### src/rtl/accel_csr_slave.sv
`default_nettype none
// ============================================================================
// Module      : accel_csr_slave
// Description : AXI4-Lite register file that programs the dot-product core
//               (CTRL, SRC_A, SRC_B, LEN, DST) and reports its STATUS.
//               Optional feature macro: ACCEL_CSR_IRQ_EN adds a level irq
//               output and makes CTRL.IE writable.
// Revision    : 1.0 - initial release
// ============================================================================
module accel_csr_slave #(
  parameter int ADDR_W = 8,
  parameter int LEN_W  = 8
) (
  input  logic              ACLK,
  input  logic              ARESETn,
  input  logic              S_AWVALID,
  output logic              S_AWREADY,
  input  logic [ADDR_W-1:0] S_AWADDR,
  input  logic              S_WVALID,
  output logic              S_WREADY,
  input  logic [31:0]       S_WDATA,
  input  logic [3:0]        S_WSTRB,
  output logic              S_BVALID,
  output logic [1:0]        S_BRESP,
  input  logic              S_BREADY,
  input  logic              S_ARVALID,
  output logic              S_ARREADY,
  input  logic [ADDR_W-1:0] S_ARADDR,
  output logic              S_RVALID,
  output logic [31:0]       S_RDATA,
  output logic [1:0]        S_RRESP,
  input  logic              S_RREADY,
  output logic [31:0]       REG0,
  output logic [31:0]       REG1,
  output logic [31:0]       REG2,
  output logic [31:0]       REG3,
  output logic [31:0]       REG4,
  output logic [31:0]       REG5,
`ifdef ACCEL_CSR_IRQ_EN
  output logic              irq,
`endif
  input  logic              set_busy,
  input  logic              set_done,
  input  logic              set_error
);

  localparam int                  c_WORD_W    = ADDR_W - 2;
  localparam logic [c_WORD_W-1:0] c_LAST_WORD = c_WORD_W'(5);
  localparam logic [1:0]          c_OKAY      = 2'b00;
  localparam logic [1:0]          c_SLVERR    = 2'b10;

  // write channel state
  logic                r_aw_full, r_w_full, r_awready, r_wready, r_bvalid;
  logic [c_WORD_W-1:0] r_aw_word;
  logic [31:0]         r_w_data;
  logic [3:0]          r_w_strb;
  logic [1:0]          r_bresp;
  // read channel state
  logic                r_arready, r_rvalid;
  logic [31:0]         r_rdata;
  logic [1:0]          r_rresp;
  // register file
  logic                r_start, r_busy, r_done, r_error;
  logic [31:0]         r_src_a, r_src_b, r_dst;
  logic [LEN_W-1:0]    r_len;
  logic                w_ie;

  logic                w_aw_hs, w_w_hs, w_b_hs, w_ar_hs, w_r_hs;
  logic                w_aw_full_nxt, w_w_full_nxt;
  logic                w_commit, w_wr_err, w_wr_en;
  logic [2:0]          w_wr_idx;
  logic [31:0]         w_wmask;
  logic                w_start_nxt, w_busy_nxt, w_done_nxt, w_error_nxt;
  logic [31:0]         w_src_a_nxt, w_src_b_nxt, w_dst_nxt;
  logic [LEN_W-1:0]    w_len_nxt;
  logic [c_WORD_W-1:0] w_ar_word;
  logic                w_rd_ok;
  logic [31:0]         w_rd_data;
  logic                w_unused;

  // byte-lane merge of write data into an existing register value
  function automatic logic [31:0] f_merge(input logic [31:0] old_v,
                                          input logic [31:0] new_v,
                                          input logic [31:0] mask);
    return (old_v & ~mask) | (new_v & mask);
  endfunction

  // address bits [1:0] never select anything
  assign w_unused = &{1'b0, S_AWADDR[1:0], S_ARADDR[1:0]};

  assign w_aw_hs = S_AWVALID & r_awready;
  assign w_w_hs  = S_WVALID & r_wready;
  assign w_b_hs  = r_bvalid & S_BREADY;
  assign w_ar_hs = S_ARVALID & r_arready;
  assign w_r_hs  = r_rvalid & S_RREADY;

  // both buffers stay occupied until the response has been taken
  assign w_aw_full_nxt = w_b_hs ? 1'b0 : (r_aw_full | w_aw_hs);
  assign w_w_full_nxt  = w_b_hs ? 1'b0 : (r_w_full | w_w_hs);

  assign w_commit = r_aw_full & r_w_full & ~r_bvalid;
  assign w_wr_idx = r_aw_word[2:0];
  assign w_wr_err = (r_aw_word > c_LAST_WORD) ||
                    (r_busy && (w_wr_idx >= 3'd1) && (w_wr_idx <= 3'd4));
  assign w_wr_en  = w_commit & ~w_wr_err;
  assign w_wmask  = {{8{r_w_strb[3]}}, {8{r_w_strb[2]}},
                     {8{r_w_strb[1]}}, {8{r_w_strb[0]}}};

`ifdef ACCEL_CSR_IRQ_EN
  logic r_ie;
  logic w_ie_nxt;
  assign w_ie = r_ie;
`else
  assign w_ie = 1'b0;
`endif

  assign REG0 = {30'h0, w_ie, r_start};
  assign REG1 = r_src_a;
  assign REG2 = r_src_b;
  assign REG3 = 32'(r_len);
  assign REG4 = r_dst;
  assign REG5 = {29'h0, r_error, r_done, r_busy};

  // next register values: host write first, then core status pulses on top
  always_comb begin
    w_start_nxt = r_start;
    w_busy_nxt  = r_busy;
    w_done_nxt  = r_done;
    w_error_nxt = r_error;
    w_src_a_nxt = r_src_a;
    w_src_b_nxt = r_src_b;
    w_len_nxt   = r_len;
    w_dst_nxt   = r_dst;
`ifdef ACCEL_CSR_IRQ_EN
    w_ie_nxt    = r_ie;
`endif
    if (w_wr_en) begin
      case (w_wr_idx)
        3'd0: begin
          if (r_w_strb[0]) begin
            if (!r_busy) w_start_nxt = r_w_data[0];
`ifdef ACCEL_CSR_IRQ_EN
            w_ie_nxt = r_w_data[1];
`endif
          end
        end
        3'd1: w_src_a_nxt = f_merge(r_src_a, r_w_data, w_wmask);
        3'd2: w_src_b_nxt = f_merge(r_src_b, r_w_data, w_wmask);
        3'd3: w_len_nxt   = LEN_W'(f_merge(32'(r_len), r_w_data, w_wmask));
        3'd4: w_dst_nxt   = f_merge(r_dst, r_w_data, w_wmask);
        3'd5: begin
          if (r_w_strb[0]) begin
            if (r_w_data[1]) w_done_nxt  = 1'b0;
            if (r_w_data[2]) w_error_nxt = 1'b0;
          end
        end
        default: ;
      endcase
    end
    if (set_busy) begin
      w_busy_nxt  = 1'b1;
      w_done_nxt  = 1'b0;
      w_error_nxt = 1'b0;
      w_start_nxt = 1'b0;
    end else if (set_done) begin
      w_busy_nxt  = 1'b0;
      w_done_nxt  = 1'b1;
    end else if (set_error) begin
      w_busy_nxt  = 1'b0;
      w_error_nxt = 1'b1;
      w_start_nxt = 1'b0;
    end
  end

  // read mux over the current (pre-commit) register values
  always_comb begin
    w_ar_word = S_ARADDR[ADDR_W-1:2];
    w_rd_ok   = (w_ar_word <= c_LAST_WORD);
    w_rd_data = 32'h0;
    if (w_rd_ok) begin
      case (w_ar_word[2:0])
        3'd0:    w_rd_data = REG0;
        3'd1:    w_rd_data = REG1;
        3'd2:    w_rd_data = REG2;
        3'd3:    w_rd_data = REG3;
        3'd4:    w_rd_data = REG4;
        3'd5:    w_rd_data = REG5;
        default: w_rd_data = 32'h0;
      endcase
    end
  end

  // write channel: AW/W buffers, ready flags and B response
  always_ff @(posedge ACLK or negedge ARESETn) begin
    if (!ARESETn) begin
      r_aw_full <= 1'b0;
      r_w_full  <= 1'b0;
      r_awready <= 1'b0;
      r_wready  <= 1'b0;
      r_aw_word <= '0;
      r_w_data  <= 32'h0;
      r_w_strb  <= 4'h0;
      r_bvalid  <= 1'b0;
      r_bresp   <= c_OKAY;
    end else begin
      r_aw_full <= w_aw_full_nxt;
      r_w_full  <= w_w_full_nxt;
      r_awready <= ~w_aw_full_nxt;
      r_wready  <= ~w_w_full_nxt;
      if (w_aw_hs) r_aw_word <= S_AWADDR[ADDR_W-1:2];
      if (w_w_hs) begin
        r_w_data <= S_WDATA;
        r_w_strb <= S_WSTRB;
      end
      if (w_commit) begin
        r_bvalid <= 1'b1;
        r_bresp  <= w_wr_err ? c_SLVERR : c_OKAY;
      end else if (w_b_hs) begin
        r_bvalid <= 1'b0;
      end
    end
  end

  // read channel: one outstanding read, response held until taken
  always_ff @(posedge ACLK or negedge ARESETn) begin
    if (!ARESETn) begin
      r_arready <= 1'b0;
      r_rvalid  <= 1'b0;
      r_rdata   <= 32'h0;
      r_rresp   <= c_OKAY;
    end else begin
      if (w_ar_hs) begin
        r_rvalid  <= 1'b1;
        r_arready <= 1'b0;
        r_rdata   <= w_rd_data;
        r_rresp   <= w_rd_ok ? c_OKAY : c_SLVERR;
      end else if (w_r_hs) begin
        r_rvalid  <= 1'b0;
        r_arready <= 1'b1;
      end else begin
        r_arready <= ~r_rvalid;
      end
    end
  end

  // register file update
  always_ff @(posedge ACLK or negedge ARESETn) begin
    if (!ARESETn) begin
      r_start <= 1'b0;
      r_busy  <= 1'b0;
      r_done  <= 1'b0;
      r_error <= 1'b0;
      r_src_a <= 32'h0;
      r_src_b <= 32'h0;
      r_len   <= '0;
      r_dst   <= 32'h0;
    end else begin
      r_start <= w_start_nxt;
      r_busy  <= w_busy_nxt;
      r_done  <= w_done_nxt;
      r_error <= w_error_nxt;
      r_src_a <= w_src_a_nxt;
      r_src_b <= w_src_b_nxt;
      r_len   <= w_len_nxt;
      r_dst   <= w_dst_nxt;
    end
  end

`ifdef ACCEL_CSR_IRQ_EN
  // interrupt enable and level interrupt tracking DONE/ERROR
  always_ff @(posedge ACLK or negedge ARESETn) begin
    if (!ARESETn) begin
      r_ie <= 1'b0;
      irq  <= 1'b0;
    end else begin
      r_ie <= w_ie_nxt;
      irq  <= w_ie_nxt & (w_done_nxt | w_error_nxt);
    end
  end
`endif

  assign S_AWREADY = r_awready;
  assign S_WREADY  = r_wready;
  assign S_BVALID  = r_bvalid;
  assign S_BRESP   = r_bresp;
  assign S_ARREADY = r_arready;
  assign S_RVALID  = r_rvalid;
  assign S_RDATA   = r_rdata;
  assign S_RRESP   = r_rresp;

endmodule
`default_nettype wire
### config.mk
export PLATFORM = ihp-sg13g2
export DESIGN_NAME = accel_csr_slave
export DESIGN_NICKNAME = d
export VERILOG_FILES = /design/src/rtl/accel_csr_slave.sv
export SDC_FILE = /design/constraint.sdc
export NUM_CORES = 1
export LEC_CHECK = 0
export ABC_AREA = 1
export BUFFER_PORTS_ARGS = -buffer_cell sg13g2_buf_2
export CORE_MARGIN = 20
export CORE_UTILIZATION = 25
export CTS_CLUSTER_SIZE = 6
export DETAILED_ROUTE_END_ITERATION = 7
export PLACE_DENSITY = 0.48
export SLEW_MARGIN = 20
export SYNTH_ARGS = -nofsm -noshare
export SYNTH_HDL_FRONTEND = slang
export SYNTH_SLANG_ARGS = --single-unit
### constraint.sdc
create_clock -name ACLK -period 1.7 [get_ports ACLK]
set_clock_uncertainty 0.1 [all_clocks]
set_input_delay 0.17 -clock ACLK [delete_from_list [all_inputs] [get_ports ACLK]]
set_output_delay 0.17 -clock ACLK [all_outputs]
set_load 0.03 [all_outputs]
==> Word-level counts from Yosys, hierarchy flattened <==
Index checks and enable logic that the tools add are counted.
{ "word_totals": {"reg_bits": 193, "inputBits": 62, "out_inout_bits": 233, "elab_cells": 112} }
{ "classes": {"order_cmp": 4, "eq_ne": 10, "n_mux": 35, "bitwise_logic": 25, "n_reduce_logical": 17} }
{ "op_table": {"columns": ["cell", "count"], "rows": [
  ["32-bit case mux with 6 select lines", 1],
  ["32-bit AND", 4],
  ["32-bit bitwise OR", 3],
  ["32-bit 2-to-1 mux", 1],
  ["32-bit NOT", 1],
  ["1-bit 2-to-1 mux", 31],
  ["3-bit nonzero test", 5],
  ["3-bit by 2-bit equality test with 1-bit output (second input constant)", 4],
  ["3-bit equality test (second input constant)", 4],
  ["1-bit AND", 8],
  ["8-bit AND", 1],
  ["8-bit bitwise OR", 1],
  ["2-bit AND reduction", 4],
  ["3-bit by 1-bit equality test with 1-bit output (second input constant)", 2],
  ["6-bit by 3-bit > comparator with 1-bit output (second input constant)", 1],
  ["6-bit by 3-bit less-or-equal comparator with 1-bit output (second input constant)", 1],
  ["3-bit logical NOT", 2],
  ["1-bit NOT", 5],
  ["2-bit 2-to-1 mux", 2],
  ["4-bit AND reduction", 1],
  ["2-bit nonzero test", 2],
  ["3-bit by 1-bit greater-or-equal comparator with 1-bit output (second input constant)", 1],
  ["3-bit less-or-equal comparator (second input constant)", 1],
  ["1-bit logical AND", 2],
  ["other kinds (2)", 3]
]} }

==> Longest topological paths before layout <==
Gate-level depths: netlist of the first run.
{ "depth": {"ltp_word": 10, "mapped_depth": 10, "mapped_depth_nobuf": 9} }

==> Worst setup path before layout of the first run <==
Ideal clock, no wire load.
{ "synth_path": {"path_kind": "flip-flop to flip-flop", "start": "register r_bvalid (netlist: S_BVALID)", "end": "register r_src_b[10] (netlist: REG2[10])", "setup_ns": 0.118, "arrival_time_ns": 1.055, "required_ns": 1.482, "path_slack_ns": 0.427, "path_stages_with_launch": 8, "n_path_buf": 1, "period_less_slack_ns": 1.273, "cell_sequence": "dfrbpq_1 nor2_2 nor2b_2 nand3_1 nor3_2 buf_8 nand3_1 nand2_1"} }
{ "synth_between": {"elab_chain_len": 4} }
{ "synth_rtl": {"columns": ["element", "line_no", "rtl"], "rows": [
  ["start: declaration", "53", "logic r_aw_full, r_w_full, r_awready, r_wready, r_bvalid;"],
  ["start signal: assignment", "203", "r_bvalid <= 1'b0;"],
  ["start signal: assignment", "216", "r_bvalid <= 1'b1;"],
  ["start signal: assignment", "219", "r_bvalid <= 1'b0;"],
  ["1-bit NOT", "101", "assign w_commit = r_aw_full & r_w_full & ~r_bvalid;"],
  ["1-bit AND", "101", null],
  ["1-bit AND", "105", "assign w_wr_en = w_commit & ~w_wr_err;"],
  ["2-bit AND reduction (no line)", null, null],
  ["end signal: assignment", "263", "r_src_b <= w_src_b_nxt;"],
  ["end: declaration", "64", "logic [31:0] r_src_a, r_src_b, r_dst;"]
]} }
No other way between the ends.
A chain may end at the register's enable or synchronous reset.

==> Final worst setup path of the first run <==
{ "layout_path": {"start": "register r_aw_word[2]", "end": "register r_src_a[23] (netlist: REG1[23])"} }
{ "layout_between": {"elab_chain_len": 7, "elab_cells_between_ends": 10, "cone_classes": "order compare (3); eq/ne (1); bitwise (2); reduce/logical (4)"} }
{ "layout_rtl": {"columns": ["element", "line_no", "rtl"], "rows": [
  ["start: declaration", "54", "logic [c_WORD_W-1:0] r_aw_word;"],
  ["start signal: assignment", "210", "if (w_aw_hs) r_aw_word <= S_AWADDR[ADDR_W-1:2];"],
  ["3-bit by 1-bit greater-or-equal comparator with 1-bit output", "104", "(r_busy && (w_wr_idx >= 3'd1) && (w_wr_idx <= 3'd4));"],
  ["1-bit logical AND (2 in series)", "104", null],
  ["1-bit logical OR", "103", "assign w_wr_err = (r_aw_word > c_LAST_WORD) ||"],
  ["1-bit NOT", "105", null],
  ["1-bit AND", "105", null],
  ["2-bit AND reduction (no line) (*)", null, null],
  ["end signal: assignment", "262", "r_src_a <= w_src_a_nxt;"],
  ["end: declaration", "64", null]
]} }
Mark *: on every way between the ends. The rest lies on a longest branch, timed or not.

==> flow_summary.yaml, run 1 <==
place:
  dpl.hpwl_mm: 35.2
  place_ws_ps: 92.9
  place.gp.congestion: 0.566
  portBuffers: 204
critical_path:
  cpMostUsedCell: "nand3_1"
  cp_slowest_cell: "dfrbpq_1"
  path_cells: "nand3_1, nand3_1, nand2_2, inv_4, nand3_1, buf_4, buf_2, nor2_2, nor2_1, nor2_1"
  critical_path_class: "reg -> reg"
  cpPeakStageDelay_ps: 260
  cp-end-kind: "register"
  cp_data_arrival_time_ps: 1690
  ff2ff_path_depth: 10
  critPathTopFamily: "simple AND/OR/NAND/NOR gates"
  critical_path_buf_inv_count: 3
  path_depth: 10
  start_kind: "register"
  required_ps: 1850
  path_max_fanout: 8
status:
  violations: "max-fanout violations"
  status: "complete, but fails checks"
floorplan:
  die_x_um: 291
  die_h_um: 291
  io_pins: 295
  tap_cells: 0
  die_area_um2: 84700
  core_area_um2: 61600
  initial_core_util_pct: 25.6
  rows: 65
route:
  wire_per_inst_um: 34.4
  via_per_inst: 5.52
  drt_first_pass_iters: 4
  ant_nets: 0
  drt_iter0_drc: 330
  via_count: 7116
  drc: 0
  wl_mm: 44.4
clock_tree:
  cts_tree: "built"
  cts.path.max_buffers: 3
  clkSlewWorstSetupHoldPaths_ps: 30
  insertion_delay_ps: 380
  ctsResizeCount: 0
  cts_root_buf: "buf_8"
  htree_levels: 5
  numCtsBuffers: 49
  cts.sinks: 191
synthesis:
  ys_seq_area_share_pct: 59.4
  syn_inst: 922
  yosysUniqueCellTypes: 28
  avgSynthCellArea_um2: 17.1
  yosysWarnings: 1
  syn_area_um2: 15700
  synth_top_area_share_pct: 59.4
  yosysTopAreaCell: "dfrbpq_1"
  ys_ff_latch: 191
  synth_top_cells_by_area: "dfrbpq_1 (59%), nand2_1 (6.7%), buf_1 (5.3%)"
cells_and_area:
  fin_util_pct: 33.1
  antennaDiodeCount: 0
  area_delta_synth_final_pct: 29.4
  final_cell_mix: "buf_2 (227), dfrbpq_1 (191), nand2_1 (146)"
  drive_gt1_share_pct: 23.6
  multi_input_area_um2: 4850
  seqCellArea_um2: 9360
  final_common_cell: "buf_2"
  finalNetCount: 1353
  nFillCells: 4040
power:
  swShare_pct: 22.5
  seqPwrFrac_pct: 55.5
  pwr-share-comb_pct: 13.6
  leakage_nw: 2690
  p_per_area_nw_per_um2: 673
  ir_drop_mv: 15.6
  power.switching_mw: 3.09
  clockPowerShare_pct: 31.0
  internal-power_mw: 10.6
timing:
  hold_viol: 0
  period_minus_slack_ps: 1540
  worst_slack_ps: 165
  setup_viol: 0
  fin_setup_tns_ps: 0
  grt_setup_unrepaired: "no"
  drv_fanout: 1
  worstMarginPinSlew_ps: 311
  maxSlewViolCount: 0
  max_freq_ghz: 0.651
  finalCritPeriodShare_pct: 90.3
  relSlewSlack_pct: 87.6
worst_hold_path:
  whs_path_depth: 4
  holdCritPathClass: "in -> reg"
grt:
  grt_pass1_vias: 7742
  antenna_found_initial: 0
  grt_max_degree: 17
  grtUsageTotal_pct: 6.85
  overflow: 0
  grt_pass1_wl_mm: 63.9
flow_run:
  max_cap_violations: 0
-- worst reg2reg max path: stages (launching register included) --
cell and delay [ps]:
dfrbpq_1 260, nand3_1 150, nand3_1 100, nand2_2 100, inv_4 60, nand3_1 90
buf_4 100, buf_2 130, nor2_2 200, nor2_1 70, nor2_1 70
-- cell families (layout without fill, tap and decap cells) --
kind of cell | after synthesis | count (layout) | synth area share, %
simple gates | 363 | 363 | 18.3
buf+inv | 196 | 479 | 9.74
flops | 191 | 191 | 59.4
compound gates | 145 | 145 | 9.48
mux | 26 | 26 | 3.00
other cells | 1 | 86 | 0.0461
-- final cells by class --
cell class,count,share of cell area (%)
Multi-Input combinational cell,534,23.8
Timing Repair Buffer,371,18.1
Inverter,58,1.69
Sequential cell,191,45.9
Tie cell,86,3.06
Clock buffer,49,7.38
Clock inverter,1,0.0267
-- layer usage --
metal	wire, µm	global-route usage, %
Metal2	23900	16.8
Metal3	20200	11.1
Metal4	220	0
Metal5	0	0
-- cell usage after synthesis --
library cell / n
a21o_1: 6
a21oi_1: 27
a221oi_1: 23
a22oi_1: 17
and3_1: 2
buf_1: 115
buf_2: 8
buf_4: 8
buf_8: 7
dfrbpq_1: 191
inv_1: 54
inv_4: 3
inv_8: 1
mux2_1: 26
nand2_1: 146
nand2_2: 3
nand2b_1: 1
nand3_1: 47
nand4_1: 2
nor2_1: 111
nor2_2: 9
nor2b_1: 2
nor2b_2: 1
nor3_1: 35
nor3_2: 3
nor4_1: 1
o21ai_1: 72
tielo: 1
-- flip-flops by register name, summed over array words and instances (netlist names), 4 cells and up --
| signal | count |
|---|---|
| r_len | 8 |
| r_w_data | 32 |
| r_w_strb | 4 |
| REG2 | 32 |
| REG1 | 32 |
| REG4 | 32 |
| r_aw_word | 6 |
| S_RDATA | 32 |
-- path summary, 6_finish.rpt --
kind                                    from  slack [ps]           to
worst max-delay path            r_aw_word[2]         160     REG1[23]
worst min-delay path               S_ARVALID          50    S_ARREADY
worst max register to register  r_aw_word[2]         160     REG1[23]
worst min register to register   S_RDATA[10]         180  S_RDATA[10]
max in group asynchronous            ARESETn         600     r_len[5]
min in group asynchronous            ARESETn         360    r_aw_full
-- through the flow --
step / instance area (µm²) / instances / hold WS (ps) / power, mW
finish: 20400 / 1290 / 45.1 / 13.7
global route: 20400 / 1290 / 34.7 / 14.2
CTS: 20300 / 1286 / 30.3 / 13.8
detailed placement: 18000 / 1186 / 180 / 9.49
global placement: 18000 / 1186 / 177 / 9.48
floorplan: 16400 / 1007 / 123 / 8.71
-- power groups by stage --
stage	combinational [mW]	sequential [mW]	clock, mW
floorplan	0.977	7.74	0
global placement	1.81	7.67	0
detailed placement	1.82	7.68	0
CTS	1.89	7.62	4.31
global route	2.06	7.69	4.49
finish	1.86	7.61	4.25
-- timing repair --
action / CTS / global route
endpoints found under the hold margin: 56 / 0
setup buffers: 0 / 4
setup endpoints to repair: 0 / 33
hold buffers: 50 / 0
(Power assumes the default switching activity.)
==> run 2, diff against run 1 <==
Settings changed: ABC_AREA 1 to 0, CTS_CLUSTER_DIAMETER set to 30, SLEW_MARGIN 20 to 0.
==> flow_summary.yaml, run 2 <==
status:
  status: "complete, but fails checks"
  violations: "max-fanout violations"
timing:
  max_freq_ghz: 0.617
  hold_viol: 0
  drv_fanout: 1
  finalCritPeriodShare_pct: 95.4
  period_minus_slack_ps: 1620
  setup_viol: 0
  relSlewSlack_pct: 88.0
  maxSlewViolCount: 0
  worstMarginPinSlew_ps: 302
  grt_setup_unrepaired: "no"
  fin_setup_tns_ps: 0
critical_path:
  cp-end-kind: "register"
  start_kind: "register"
  r2r_start: "S_BVALID"
  path_max_fanout: 5
  critical_path_class: "reg -> reg"
  ff2ff_path_depth: 6
  cp_data_arrival_time_ps: 1770
  required_ps: 1850
  path_cells: "nand3b_1, buf_1, or4_2, o21ai_1, a21oi_1, dlygate4sd3_1"
  cp-startpoint: "S_BVALID"
  cpPeakStageDelay_ps: 380
  cp_slowest_cell: "dlygate4sd3_1"
synthesis:
  synthMuxAreaShare_pct: 18.0
  yosysWarnings: 1
  synth_xor_area_share_pct: 0.0918
  synth_compound_area_share_pct: 6.48
  syn_inst: 748
  yosysTopAreaCell: "dfrbpq_1"
  syn_area_um2: 15800
  synth_top_cells_by_area: "dfrbpq_1 (59%), mux2_1 (18%), buf_1 (5.2%)"
  synth_comb_area_leader: "multiplexers"
  synth_commonest_cells: "dfrbpq_1 (191), mux2_1 (157), buf_1 (113), nand2_1 (62), o21ai_1 (46)"
  synth_top_area_share_pct: 59.2
  ys_seq_area_share_pct: 59.2
  avgSynthCellArea_um2: 21.1
  synthFlopType: "dfrbpq_1"
  yosysMostFrequentCell: "dfrbpq_1"
  yosysUniqueCellTypes: 28
  ys_ff_latch: 191
  synth-simple-area-share_pct: 8.45
cells_and_area:
  finalNetCount: 1165
  final_cell_mix: "buf_2 (224), dfrbpq_1 (191), mux2_1 (157)"
  area_delta_synth_final_pct: 28.4
  antennaDiodeCount: 0
  final_common_cell: "buf_2"
  drive_gt1_share_pct: 25.2
  nFillCells: 3972
grt:
  overflow: 0
  grt_busiest_layer: "Metal2"
  grt_pass1_vias: 6824
  grt_pass1_wl_mm: 59.0
  metal3_usage_pct: 10.8
  grt_util_metal2_pct: 15.1
  gr-usage-metal4_pct: 0
  antenna_found_initial: 0
  grt_max_degree: 17
  grtUsageTotal_pct: 6.37
floorplan:
  io_pins: 295
  core_area_um2: 61700
  die_x_um: 291
  initial_core_util_pct: 25.6
  die_area_um2: 85000
  die_h_um: 291
  rows: 65
  tap_cells: 0
worst_hold_path:
  holdCritPathClass: "in -> reg"
  whs_path_depth: 3
  min_from: "S_WVALID"
route:
  drt_first_pass_iters: 6
  drt_iter0_drc: 253
  drc: 0
  wire_per_inst_um: 37.7
  ant_nets: 0
  wl_mm: 41.6
  via_count: 6123
  via_per_inst: 5.56
power:
  leakage_nw: 2720
  ir_drop_mv: 8.88
  p_per_area_nw_per_um2: 712
  power_mw: 14.5
clock_tree:
  cts.sinks: 191
  htree_levels: 5
  cts_root_buf: "buf_8"
  clkSlewWorstSetupHoldPaths_ps: 30
  cts.path.max_buffers: 3
  cts_tree: "built"
  insertion_delay_ps: 370
  ctsResizeCount: 0
  numCtsBuffers: 49
flow_run:
  max_cap_violations: 0
place:
  dpl.hpwl_mm: 33.6
  portBuffers: 204
  place.gp.congestion: 0.542
## run 2: changes by cell type in the layout (fill, tap and decap cells not counted), moves of 9 or more
cell | before | now
mux2_1 | 26 | 157
nor2_1 | 111 | 5
nand2_1 | 146 | 62
inv_1 | 55 | 18
nand3_1 | 47 | 10
nand3b_1 | 0 | 37
nor3_1 | 35 | 3
o21ai_1 | 72 | 46
a21oi_1 | 27 | 5
a221oi_1 | 23 | 2
a22oi_1 | 17 | 35
nor2_2 | 9 | 0
## run 2: report_power, final
group | switching [mW] | internal (mW) | total (mW)
Combinational | 1.20 | 1.01 | 2.21
Clock | 1.43 | 2.79 | 4.23
Sequential | 0.584 | 7.43 | 8.01
Total | 3.21 | 11.2 | 14.5
## run 2: worst max-delay path, delay by kind of cell, from the launching register on
family	cells	cell delay, ps
buffers and inverters	2	510
AO/OA/AOI/OAI	2	200
flip-flops	1	210
AND/OR/NAND/NOR	2	490
## run 2: kinds of logic (layout without fill, tap and decap cells)
group           after synthesis  after routing
mux                         157            157
flops                       191            191
simple gates                141            141
compound gates              100            100
other cells                   1             86
xor+xnor                      1              1
buf+inv                     157            426
## run 2: path summary, 6_finish.rpt
path                               end  slack [ps]
hold reg to reg            S_RDATA[14]         180
setup / recovery               r_error          80
min in group asynchronous  S_RDATA[26]          60
setup reg to reg               r_error          80
max in group asynchronous     REG4[22]         940
hold / removal                r_w_full          30
## run 2: cell type report
cell class | instances | area [µm²] | area share (%)
Clock buffer | 49 | 1500 | 7.41
Clock inverter | 1 | 5.44 | 0.0268
Inverter | 17 | 92.5 | 0.456
Multi-Input combinational cell | 399 | 5220 | 25.7
Sequential cell | 191 | 9360 | 46.1
Tie cell | 86 | 624 | 3.08
Timing Repair Buffer | 359 | 3490 | 17.2
## run 2: through the flow
stage | worst slack, ps | area, µm² | hold slack (ps) | utilization [%] | instances
4_1_cts | 31.8 | 20300 | 5.73 | 32.9 | 1100
3_3_place_gp | 191 | 18000 | 172 | 29.1 | 1000
2_1_floorplan | 360 | 16400 | 123 | - | 833
6_report | 78.3 | 20300 | 33.0 | 32.9 | 1102
5_1_grt | 9.78 | 20300 | 27.1 | 32.9 | 1102
3_5_place_dp | 163 | 18000 | 176 | 29.1 | 1000
## run 2: what timing repair did
| action | 4_1_cts | 5_1_grt |
|---|---|---|
| hold buffers | 50 | 0 |
| endpoints found under the hold margin | 54 | 0 |
| endpoints found under the setup margin | 0 | 1 |
| setup buffers | 0 | 2 |
## run 2: routing by layer
| metal | wire length (µm) | up-vias |
|---|---|---|
| Metal5 | 0 | - |
| Metal4 | 392 | 0 |
| Metal3 | 19400 | 52 |
| Metal2 | 21700 | 2771 |
| Metal1 | - | 3300 |
